===== src/rtl/example_reg_initiator_if.sv =====
// example_reg_initiator_if: command, response and register-bus signals of the initiator
interface example_reg_initiator_if #(
  parameter int ADDR_WIDTH = 4,
  parameter int DATA_WIDTH = 32
);
  logic                  cmd_valid;
  logic                  cmd_ready;
  logic                  cmd_write;
  logic [ADDR_WIDTH-1:0] cmd_addr;
  logic [DATA_WIDTH-1:0] cmd_wdata;
  logic                  rsp_valid;
  logic                  rsp_ready;
  logic [DATA_WIDTH-1:0] rsp_rdata;
  logic [1:0]            rsp_status;
  logic                  bus_req;
  logic                  bus_we;
  logic [ADDR_WIDTH-1:0] bus_addr;
  logic [DATA_WIDTH-1:0] bus_wdata;
  logic                  bus_ack;
  logic [DATA_WIDTH-1:0] bus_rdata;
  modport master (
    input  cmd_valid, cmd_write, cmd_addr, cmd_wdata, rsp_ready, bus_ack, bus_rdata,
    output cmd_ready, rsp_valid, rsp_rdata, rsp_status, bus_req, bus_we, bus_addr, bus_wdata
  );
  modport slave (
    output cmd_valid, cmd_write, cmd_addr, cmd_wdata, rsp_ready, bus_ack, bus_rdata,
    input  cmd_ready, rsp_valid, rsp_rdata, rsp_status, bus_req, bus_we, bus_addr, bus_wdata
  );
endinterface


===== src/rtl/example_reg_initiator.sv =====
// example_reg_initiator: runs register commands as req/ack bus transactions; EXAMPLE_REG_INITIATOR_VERIFY_EN adds write readback-verify
module example_reg_initiator #(
  parameter int ADDR_WIDTH = 4,
  parameter int DATA_WIDTH = 32,
  parameter int NUM_REGS   = 9,
  parameter int TIMEOUT    = 15
) (
  input logic clk,
  input logic rst,
  example_reg_initiator_if.master io
);
  typedef enum logic [1:0] {
    IDLE, ISSUE, RESP
`ifdef EXAMPLE_REG_INITIATOR_VERIFY_EN
    , VERIFY
`endif
  } state_t;
  localparam logic [ADDR_WIDTH-1:0] L_NREGS = ADDR_WIDTH'(NUM_REGS);
  localparam logic [7:0]            L_TLAST = 8'(TIMEOUT - 1);
  state_t                r_state, w_state;
  logic                  r_we, w_we;
  logic [ADDR_WIDTH-1:0] r_addr, w_addr;
  logic [DATA_WIDTH-1:0] r_wdata, w_wdata;
  logic [DATA_WIDTH-1:0] r_rdata, w_rdata;
  logic [1:0]            r_status, w_status;
  logic [7:0]            r_cnt, w_cnt;
  logic                  w_tout;
  logic                  w_req;
  assign w_tout = r_cnt == L_TLAST;
`ifdef EXAMPLE_REG_INITIATOR_VERIFY_EN
  logic r_gap, w_gap;
  assign w_req = (r_state == ISSUE) | ((r_state == VERIFY) & ~r_gap);
`else
  assign w_req = r_state == ISSUE;
`endif
  assign io.cmd_ready  = r_state == IDLE;
  assign io.rsp_valid  = r_state == RESP;
  assign io.rsp_rdata  = r_rdata;
  assign io.rsp_status = r_status;
  assign io.bus_req    = w_req;
  assign io.bus_we     = r_we & (r_state == ISSUE);
  assign io.bus_addr   = r_addr;
  assign io.bus_wdata  = r_wdata;
  // next-state and response/latch datapath; VERIFY spends its first cycle idle before the readback req
  always_comb begin
    w_state  = r_state;
    w_we     = r_we;
    w_addr   = r_addr;
    w_wdata  = r_wdata;
    w_rdata  = r_rdata;
    w_status = r_status;
    w_cnt    = r_cnt;
`ifdef EXAMPLE_REG_INITIATOR_VERIFY_EN
    w_gap    = 1'b0;
`endif
    case (r_state)
      IDLE: if (io.cmd_valid) begin
        w_we     = io.cmd_write;
        w_addr   = io.cmd_addr;
        w_wdata  = io.cmd_wdata;
        w_rdata  = '0;
        w_cnt    = '0;
        w_status = io.cmd_addr >= L_NREGS ? 2'b01 : 2'b00;
        w_state  = io.cmd_addr >= L_NREGS ? RESP : ISSUE;
      end
      ISSUE: if (io.bus_ack) begin
        w_status = 2'b00;
        w_rdata  = r_we ? '0 : io.bus_rdata;
`ifdef EXAMPLE_REG_INITIATOR_VERIFY_EN
        w_state  = r_we ? VERIFY : RESP;
        w_cnt    = '0;
        w_gap    = r_we;
`else
        w_state  = RESP;
`endif
      end else if (w_tout) begin
        w_state  = RESP;
        w_status = 2'b10;
        w_rdata  = '0;
      end else w_cnt = r_cnt + 8'd1;
`ifdef EXAMPLE_REG_INITIATOR_VERIFY_EN
      VERIFY: if (!r_gap) begin
        if (io.bus_ack) begin
          w_state  = RESP;
          w_rdata  = io.bus_rdata;
          w_status = io.bus_rdata == r_wdata ? 2'b00 : 2'b11;
        end else if (w_tout) begin
          w_state  = RESP;
          w_status = 2'b10;
          w_rdata  = '0;
        end else w_cnt = r_cnt + 8'd1;
      end
`endif
      RESP: if (io.rsp_ready) w_state = IDLE;
      default: w_state = IDLE;
    endcase
  end
  // state register
  always_ff @(posedge clk or posedge rst)
    if (rst) r_state <= IDLE;
    else r_state <= w_state;
  // latched command, response and timeout counter
  always_ff @(posedge clk or posedge rst)
    if (rst) begin
      r_we     <= 1'b0;
      r_addr   <= '0;
      r_wdata  <= '0;
      r_rdata  <= '0;
      r_status <= 2'b00;
      r_cnt    <= '0;
    end else begin
      r_we     <= w_we;
      r_addr   <= w_addr;
      r_wdata  <= w_wdata;
      r_rdata  <= w_rdata;
      r_status <= w_status;
      r_cnt    <= w_cnt;
    end
`ifdef EXAMPLE_REG_INITIATOR_VERIFY_EN
  // one-cycle idle marker at VERIFY entry
  always_ff @(posedge clk or posedge rst)
    if (rst) r_gap <= 1'b0;
    else r_gap <= w_gap;
`endif
endmodule


===== src/flat_wrapper.sv =====
// flat-port wrapper written by rule: the top's interface ports become plain ports
module example_reg_initiator_flat 
#(
  parameter int ADDR_WIDTH = 4,
  parameter int DATA_WIDTH = 32,
  parameter int NUM_REGS   = 9,
  parameter int TIMEOUT    = 15
)
  (clk, rst, io_cmd_valid, io_cmd_write, io_cmd_addr, io_cmd_wdata, io_rsp_ready, io_bus_ack, io_bus_rdata, io_cmd_ready, io_rsp_valid, io_rsp_rdata, io_rsp_status, io_bus_req, io_bus_we, io_bus_addr, io_bus_wdata);
  example_reg_initiator_if #(.ADDR_WIDTH(ADDR_WIDTH), .DATA_WIDTH(DATA_WIDTH)) io_i ();
  input logic clk;
  input logic rst;
  input wire logic [$bits(io_i.cmd_valid)-1:0] io_cmd_valid;
  input wire logic [$bits(io_i.cmd_write)-1:0] io_cmd_write;
  input wire logic [$bits(io_i.cmd_addr)-1:0] io_cmd_addr;
  input wire logic [$bits(io_i.cmd_wdata)-1:0] io_cmd_wdata;
  input wire logic [$bits(io_i.rsp_ready)-1:0] io_rsp_ready;
  input wire logic [$bits(io_i.bus_ack)-1:0] io_bus_ack;
  input wire logic [$bits(io_i.bus_rdata)-1:0] io_bus_rdata;
  output wire logic [$bits(io_i.cmd_ready)-1:0] io_cmd_ready;
  output wire logic [$bits(io_i.rsp_valid)-1:0] io_rsp_valid;
  output wire logic [$bits(io_i.rsp_rdata)-1:0] io_rsp_rdata;
  output wire logic [$bits(io_i.rsp_status)-1:0] io_rsp_status;
  output wire logic [$bits(io_i.bus_req)-1:0] io_bus_req;
  output wire logic [$bits(io_i.bus_we)-1:0] io_bus_we;
  output wire logic [$bits(io_i.bus_addr)-1:0] io_bus_addr;
  output wire logic [$bits(io_i.bus_wdata)-1:0] io_bus_wdata;
  assign io_i.cmd_valid = io_cmd_valid;
  assign io_i.cmd_write = io_cmd_write;
  assign io_i.cmd_addr = io_cmd_addr;
  assign io_i.cmd_wdata = io_cmd_wdata;
  assign io_i.rsp_ready = io_rsp_ready;
  assign io_i.bus_ack = io_bus_ack;
  assign io_i.bus_rdata = io_bus_rdata;
  assign io_cmd_ready = io_i.cmd_ready;
  assign io_rsp_valid = io_i.rsp_valid;
  assign io_rsp_rdata = io_i.rsp_rdata;
  assign io_rsp_status = io_i.rsp_status;
  assign io_bus_req = io_i.bus_req;
  assign io_bus_we = io_i.bus_we;
  assign io_bus_addr = io_i.bus_addr;
  assign io_bus_wdata = io_i.bus_wdata;
  example_reg_initiator #(.ADDR_WIDTH(ADDR_WIDTH), .DATA_WIDTH(DATA_WIDTH), .NUM_REGS(NUM_REGS), .TIMEOUT(TIMEOUT)) u_core (.clk(clk), .rst(rst), .io(io_i));
endmodule

===== config.mk =====
export PLATFORM = ihp-sg13g2
export DESIGN_NAME = example_reg_initiator_flat
export DESIGN_NICKNAME = d
export VERILOG_FILES = /design/src/rtl/example_reg_initiator_if.sv /design/src/rtl/example_reg_initiator.sv /design/src/flat_wrapper.sv
export SDC_FILE = /design/constraint.sdc
export NUM_CORES = 1
export LEC_CHECK = 0
export BUFFER_PORTS_ARGS = -buffer_cell sg13g2_buf_2
export CORE_ASPECT_RATIO = 0.75
export CORE_MARGIN = 17
export CORE_UTILIZATION = 35
export DETAILED_ROUTE_END_ITERATION = 8
export PLACE_DENSITY = 0.7
export REMOVE_ABC_BUFFERS = 1
export SLEW_MARGIN = 20
export SYNTH_ARGS = -nofsm -noshare
export SYNTH_HDL_FRONTEND = slang
export SYNTH_SLANG_ARGS = --single-unit
export TNS_END_PERCENT = 100

===== constraint.sdc =====
create_clock -name clk -period 2.09 [get_ports clk]
set_clock_uncertainty 0.05 [all_clocks]
set_input_delay 0.1045 -clock clk [delete_from_list [all_inputs] [get_ports clk]]
set_output_delay 0.1045 -clock clk [all_outputs]
set_load 0.05 [all_outputs]

---- After elaboration in Yosys (flattened, before gate mapping) ----
Cells that the tools add are included.
word-level totals
  register bits ........................... 81
cells by class
  add/subtract/negate cells ............... 1
  reduce and logical (&&, ||, !) cells .... 6
  equality and inequality tests ........... 8
  magnitude comparators ................... 1
  bitwise gates (word level) .............. 1
  mux-type cells .......................... 19
operator list
  operator             number
  $mux 32              4
  $pmux 32 s2          1
  $mux 8               3
  $pmux 8 s2           1
  $mux 2               7
  $add 8x1->8 const B  1
  $eq 8x4->1 const B   1
  $ne 2x2->1 const B   4
  $pmux 2 s3           1
  $reduce_and 3->1     2
  $ge 4x4->1 const B   1
  $pmux 2 s2           1
  $reduce_and 4->1     1
  $ne 3x2->1 const B   1
  $eq 2x1->1 const B   1
  $eq 2x2->1 const B   1
  $logic_not 2->1      1
  $reduce_and 2->1     1
  $reduce_bool 2->1    1
  $and 1x1->1          1
  $mux 1               1

---- Depth between registers and ports, before layout ----
Gate-level depths: netlist (run 1).
  word-level depth ........................ 4
  gate-level depth with buffers ........... 7
  gate-level depth less buffers ........... 4

---- Least setup slack after synthesis (run 1) ----
No wires, ideal clock.
  path type ............................... flip-flop to flip-flop
  from .................................... register u_core.r_state[0]
  to ...................................... register u_core.r_addr[0] (netlist: u_core.io.bus_addr[0])
  path slack .............................. 0.815 ns
  arrival time ............................ 1.104 ns
  cell stages (with the launch flop) ...... 7
  period minus slack after synthesis ...... 1.275 ns
  buffers on the path ..................... 3
  library setup time ...................... 0.121 ns
  data required time ...................... 1.919 ns
  path through ............................ dfrbpq_1 buf_8 nor2_1 nand2_1 buf_4 buf_2 mux2_1
on the way
  word-level cells in the longest chain between the ends .. 2
ends and longest elaborated chain
  item                        RTL line                      RTL
  from (decl)                 example_reg_initiator.sv:20   state_t r_state, w_state;
  from (signal assigned)      example_reg_initiator.sv:101  else r_state <= w_state;
  $logic_not 2->1             n/a
  via io_cmd_ready            flat_wrapper.sv:20            output wire logic [$bits(io_i.cmd_ready)-1:0] io_cmd_ready;
  $reduce_and 2->1 (no line)  n/a
  to (signal assigned)        example_reg_initiator.sv:113  r_addr <= w_addr;
  to (decl)                   example_reg_initiator.sv:22   logic [ADDR_WIDTH-1:0] r_addr, w_addr;
The timed path passes the listed nets, and every way through them passes these cells.
A chain may end at the register's enable or synchronous reset.

---- Final worst setup path (run 1) ----
  from .................................... register u_core.r_state[0]
  to ...................................... register u_core.r_rdata[28] (netlist: u_core.io.rsp_rdata[28])
on the way
  word-level cells in the longest chain between the ends .. 3
  elaborated cells between the ends (all ways) .. 7
ends and longest elaborated chain
  item                                                RTL line                      RTL
  $eq 2x1->1 or $logic_not 2->1 (tied branches)       example_reg_initiator.sv:56   case (r_state)
  $ne 3x2->1 (no line), or another cell as far along  n/a
  $reduce_and 3->1 (no line)                          n/a
  to (signal assigned)                                example_reg_initiator.sv:115  r_rdata <= w_rdata;
  to (decl)                                           example_reg_initiator.sv:24   logic [DATA_WIDTH-1:0] r_rdata, w_rdata;
Several ways; a longest one is shown, not always the timed one.

==> impl_metrics.json, run 1 <==
{
  "path_class": "reg2reg",
  "cap_violations": 0,
  "drive_gt1_share_pct": 30.2,
  "io_pins": 148,
  "ys.warnings.count": 1,
  "power_density_nw_per_um2": 711,
  "gp_congestion": 0.608,
  "cpMostUsedCell": "buf_1",
  "cp.required_ns": 2.20,
  "dpl_cell_area_um2": 7620,
  "endpoint_kind": "flip-flop",
  "grt_overflow_total": 0,
  "cts_tree": "built",
  "grt_pass1_vias": 3385,
  "dieArea_um2": 28000,
  "violations": "fanout limit",
  "power_leakage_nw": 542,
  "rsz0062_at_grt": "false",
  "cp_max_fo": 8,
  "drv_fanout": 1,
  "synth_area_per_cell_um2": 20.9,
  "cts_sinks": 81,
  "grt_max_degree": 17,
  "dr_total_vias": 2998,
  "worst_pin_slew_ns": 0.289,
  "cts.path.max_buffers": 2,
  "final_cell_mix": "150 x buf_2, 81 x dfrbpq_1, 71 x dlygate4sd3_1",
  "syn-cell-area_um2": 6200,
  "final_common_cell": "buf_2",
  "synth_top_area_cell": "dfrbpq_1",
  "r2r.worst_path.cells": 7,
  "initial_core_util_pct": 36.9,
  "tap_cells": 0,
  "clk_pin_slew_ns": 0.03,
  "die_x_um": 188,
  "fin_nets": 631,
  "areaGrowthSynthToFinish_pct": 55.0,
  "r2r-start": "u_core.r_state[0]$_DFFE_PP0P_",
  "min_path_type": "in2async",
  "wl_per_cell_um": 27.0,
  "cts-root-buf": "buf_8",
  "yosysSeqAreaShare_pct": 64.0,
  "hold_slack_ns": 0.0809,
  "grtUsageTotal_pct": 7.50,
  "crit_slowest_cell": "dfrbpq_1",
  "synth_ff_type": "dfrbpq_1",
  "status": "finished with violations",
  "crit_path_max_incr_delay_ns": 0.18,
  "antenna_found_initial": 0,
  "cp_top_family": "buffers and inverters",
  "drc": 0,
  "grt_pass1_wl_um": 23400,
  "synth.distinct_cells": 28,
  "wl_um": 15400,
  "setup_viol": 0,
  "drv_slew": 0,
  "cts_buffers": 17,
  "worst-r2r-setup-slack_ns": 0.69,
  "slew-limit-headroom_pct": 88.5,
  "utilization_pct": 57.2,
  "clk_latency_ns": 0.29,
  "crit_chain": "buf_1 > nand2b_1 > nor3_2 > buf_1 > buf_1 > nand2_1 > o21ai_1",
  "synth_area_leaders": "dfrbpq_1 64%, mux2_1 12%, o21ai_1 6.0%, nand2_1 4.3%, inv_1 3.8%",
  "h-tree-depth": 4,
  "report.power.total_mw": 6.83,
  "fmax_ghz": 0.712,
  "worstPathArrival_ns": 1.51,
  "placedCellCount": 467,
  "hold_viol_final": 0,
  "port_buffers": 147,
  "period_minus_slack_ns": 1.40,
  "post-route-period-util_pct": 67.2,
  "hpwlAfterDp_um": 11300,
  "irDropWorstVdd_v": 0.00845,
  "dr.pass1.iters": 4,
  "r2r-end": "u_core.io.rsp_rdata[28]$_DFFE_PP0P_",
  "viasPerCell": 5.26,
  "coreArea_um2": 16800,
  "path_buf_inv": 3,
  "fin_cells": 570,
  "yosys.area.top_type_share_pct": 64.0,
  "synth_seq_cells": 81,
  "post-cts-setup-buffers": 0,
  "diodes": 0,
  "final_area_um2": 9610,
  "rows": 29,
  "crit_start": "u_core.r_state[0]$_DFFE_PP0P_",
  "ant_nets": 0,
  "fp.dieH_um": 149,
  "first_iter_violations": 171,
  "synthCells": 296,
  "startpoint_type": "flip-flop"
}
==> per-stage QoR <==
step	setup slack, ns	TNS (ns)
5_1_grt	0.538	0
4_1_cts	0.662	0
6_report	0.686	0
3_3_place_gp	0.727	0
2_1_floorplan	-0.0431	-1.63
3_5_place_dp	0.694	0
==> synthesized netlist by cell type (4+ instances only) <==
| cell | number |
|---|---|
| dfrbpq_1 | 81 |
| inv_1 | 43 |
| o21ai_1 | 41 |
| mux2_1 | 40 |
| nand2_1 | 37 |
| nor2_1 | 6 |
| nand2b_1 | 5 |
| a21o_1 | 4 |
| buf_4 | 4 |
| buf_8 | 4 |
==> worst max path at each step <==
| stage | endpoint | slack, ns | depth (start not counted) |
|---|---|---|---|
| 5_1_grt | u_core.io.rsp_rdata[28]$_DFFE_PP0P_ | 0.54 | 7 |
| 6_report | u_core.io.rsp_rdata[28]$_DFFE_PP0P_ | 0.69 | 7 |
| 3_3_place_gp | u_core.io.bus_wdata[11]$_DFFE_PP0P_ | 0.73 | 5 |
| 2_1_floorplan | u_core.io.bus_addr[0]$_DFFE_PP0P_ | -0.04 | 3 |
| 3_5_place_dp | u_core.io.rsp_rdata[18]$_DFFE_PP0P_ | 0.69 | 7 |
| 4_1_cts | u_core.io.rsp_rdata[28]$_DFFE_PP0P_ | 0.66 | 7 |
==> state kept, by name, summed over array words and instances (netlist names) <==
| register | flops |
|---|---|
| u_core.io.bus_addr | 4 |
| u_core.io.bus_wdata | 32 |
| u_core.io.rsp_rdata | 32 |
| u_core.io.rsp_status | 2 |
| u_core.r_cnt | 8 |
| u_core.r_state | 2 |
| u_core.r_we | 1 |
==> final cells by class <==
class / instances / area [µm²]
Multi-Input combinational cell: 160 / 1810
Clock buffer: 17 / 749
Timing Repair Buffer: 254 / 2760
Clock inverter: 15 / 81.6
Fill cell: 841 / 7180
Inverter: 43 / 234
Sequential cell: 81 / 3970
==> cells by family after synthesis <==
| logic type | synth area share [%] |
|---|---|
| DFF | 64.0 |
| and+or+nand+nor | 9.51 |
| buffers and inverters | 6.73 |
| AOI/OAI and AO/OA | 7.55 |
| muxes | 11.7 |
| xor gates and xnor gates | 0.468 |
==> worst reg2reg max path: stages (launching register included) <==
cell,delay [ns]
dfrbpq_1,0.18
buf_1,0.16
nand2b_1,0.18
nor3_2,0.18
buf_1,0.17
buf_1,0.18
nand2_1,0.10
o21ai_1,0.06
==> layer usage <==
| metal | track usage [%] | wire length [µm] | vias up |
|---|---|---|---|
| Metal5 | 0 | 25 | - |
| Metal4 | 0.379 | 359 | 2 |
| Metal3 | 12.3 | 7150 | 57 |
| Metal2 | 18.2 | 7870 | 1372 |
| Metal1 | - | - | 1567 |
==> where the power goes <==
part / switching, mW / total, mW / internal, mW
clock network: 0.506 / 1.67 / 1.17
logic: 1.37 / 2.12 / 0.753
registers: 0.211 / 3.04 / 2.83
total: 2.08 / 6.83 / 4.75
==> what timing repair did <==
item	4_1_cts	5_1_grt
hold buffers	71	0
gates resized for setup	0	0
hold endpoints to repair	71	0
Power figures use the tool's default switching activity.
==> run 2: changes to the inputs <==
- clock period: 2.09 -> 1.34 ns (I/O delays scaled with it)
==> impl_metrics.json, run 2 (same netlist as run 1, synthesis figures left out) <==
{
  "ant_nets": 0,
  "period_minus_slack_ns": 1.22,
  "drv_slew": 0,
  "diodes": 0,
  "wl_um": 15300,
  "grt_max_degree": 17,
  "worst-r2r-setup-slack_ns": 0.12,
  "cp.required_ns": 1.45,
  "cap_violations": 0,
  "path_buf_inv": 2,
  "viasPerCell": 5.21,
  "r2r-start": "u_core.r_cnt[2]$_DFFE_PP0P_",
  "report.power.total_mw": 10.7,
  "setup_viol": 0,
  "port_buffers": 147,
  "crit_chain": "nand2_1 > or4_1 > a21oi_2 > buf_8 > buf_2 > o21ai_1",
  "post-route-period-util_pct": 90.8,
  "busiest_layer": "Metal2",
  "crit_slowest_cell": "or4_1",
  "grt_pass1_vias": 3278,
  "fin_ws_ns": 0.124,
  "clk_pin_slew_ns": 0.03,
  "grt_overflow_total": 0,
  "crit_start": "u_core.r_cnt[2]$_DFFE_PP0P_",
  "drv_fanout": 1,
  "hold_viol_final": 0,
  "power_density_nw_per_um2": 1110,
  "first_iter_violations": 126,
  "status": "finished with violations",
  "post-place-ws_ns": 0.0980,
  "dr.pass1.iters": 4,
  "areaGrowthSynthToFinish_pct": 56.4,
  "fin_nets": 634,
  "post-cts-setup-buffers": 0,
  "io_pins": 148,
  "initial_core_util_pct": 36.9,
  "violations": "fanout limit",
  "startpoint_type": "flip-flop",
  "power_leakage_nw": 535,
  "cts_sinks": 81,
  "worst_pin_slew_ns": 0.358,
  "fmax_ghz": 0.822,
  "fp.dieH_um": 149,
  "gp_congestion": 0.601,
  "crit_path_max_incr_delay_ns": 0.27,
  "cts_buffers": 17,
  "grt_use_metal2_pct": 17.9,
  "rows": 29,
  "final_cell_mix": "156 x buf_2, 81 x dfrbpq_1, 71 x dlygate4sd3_1",
  "h-tree-depth": 4,
  "metal4_usage_pct": 0,
  "use_metal3_pct": 12.5,
  "r2r.worst_path.cells": 6,
  "irDropWorstVdd_v": 0.0169,
  "endpoint_kind": "flip-flop",
  "antenna_found_initial": 0,
  "min_path_type": "in2async",
  "coreArea_um2": 16800,
  "final_common_cell": "buf_2",
  "tap_cells": 0,
  "die_x_um": 188,
  "r2r-end": "u_core.io.rsp_rdata[30]$_DFFE_PP0P_",
  "rsz0062_at_grt": "false",
  "drc": 0,
  "path_class": "reg2reg",
  "worstPathArrival_ns": 1.33,
  "hpwlAfterDp_um": 10900,
  "clk_latency_ns": 0.29,
  "dr_total_vias": 2986,
  "cp_max_fo": 8,
  "slew-limit-headroom_pct": 85.7,
  "cp_top_family": "simple AND/OR/NAND/NOR gates",
  "wl_per_cell_um": 26.7,
  "dieArea_um2": 28000,
  "grt_pass1_wl_um": 23100,
  "cts.path.max_buffers": 2,
  "cts_tree": "built",
  "cts-root-buf": "buf_8",
  "fin_tns_setup_ns": 0,
  "drive_gt1_share_pct": 31.8,
  "grtUsageTotal_pct": 7.42
}
-- run 2: area by class of cell --
| type | count | area (µm²) |
|---|---|---|
| flip-flops and latches | 81 | 3970 |
| inverters | 43 | 234 |
| clock buffers | 17 | 749 |
| fillers | 853 | 7090 |
| clock inverters | 15 | 81.6 |
| repair buffers | 257 | 2850 |
| multi-input cells | 160 | 1810 |
-- run 2: per-layer routing --
layer | share of wire, % | wire length [µm] | up-vias
Metal1 | - | - | 1572
Metal2 | 52 | 7940 | 1389
Metal3 | 47 | 7210 | 25
Metal4 | 0.80 | 122 | 0
Metal5 | 0 | 0 | -
-- run 2: how the worst max path moves through the flow --
stage / end / slack (ns) / cells past startpoint
2_1_floorplan: u_core.io.bus_addr[0]$_DFFE_PP0P_ / -0.79 / 3
3_3_place_gp: u_core.io.rsp_rdata[29]$_DFFE_PP0P_ / 0.11 / 5
3_5_place_dp: u_core.io.rsp_rdata[9]$_DFFE_PP0P_ / 0.1 / 6
4_1_cts: u_core.io.rsp_rdata[25]$_DFFE_PP0P_ / 0.08 / 5
5_1_grt: u_core.io.rsp_rdata[25]$_DFFE_PP0P_ / 0.006 / 5
6_report: u_core.io.rsp_rdata[30]$_DFFE_PP0P_ / 0.12 / 6
-- run 2: power breakdown --
part           switching (mW)  internal, mW  total (mW)
Combinational            2.14          1.23        3.37
Clock                   0.804          1.82        2.62
Sequential              0.338          4.41        4.75
-- run 2: timing repair --
action	in CTS	in global routing
hold endpoints to repair	72	0
hold buffers	71	0
setup endpoints to repair	0	2
gates resized for setup	0	1
-- run 2: worst reg2reg max path: stages (launching register included) --
cell,delay [ns]
dfrbpq_1,0.22
nand2_1,0.11
or4_1,0.27
a21oi_2,0.11
buf_8,0.10
buf_2,0.13
o21ai_1,0.09
-- run 2: stage by stage --
step / hold slack [ns] / cells / utilization (%) / instance area, µm²
6_report: 0.0596 / 573 / 57.8 / 9690
5_1_grt: 0.0833 / 573 / 57.8 / 9690
4_1_cts: 0.0714 / 573 / 57.7 / 9690
3_5_place_dp: 0.183 / 470 / 45.9 / 7700
3_3_place_gp: 0.177 / 470 / 45.9 / 7700
2_1_floorplan: 0.0958 / 284 / - / 6010
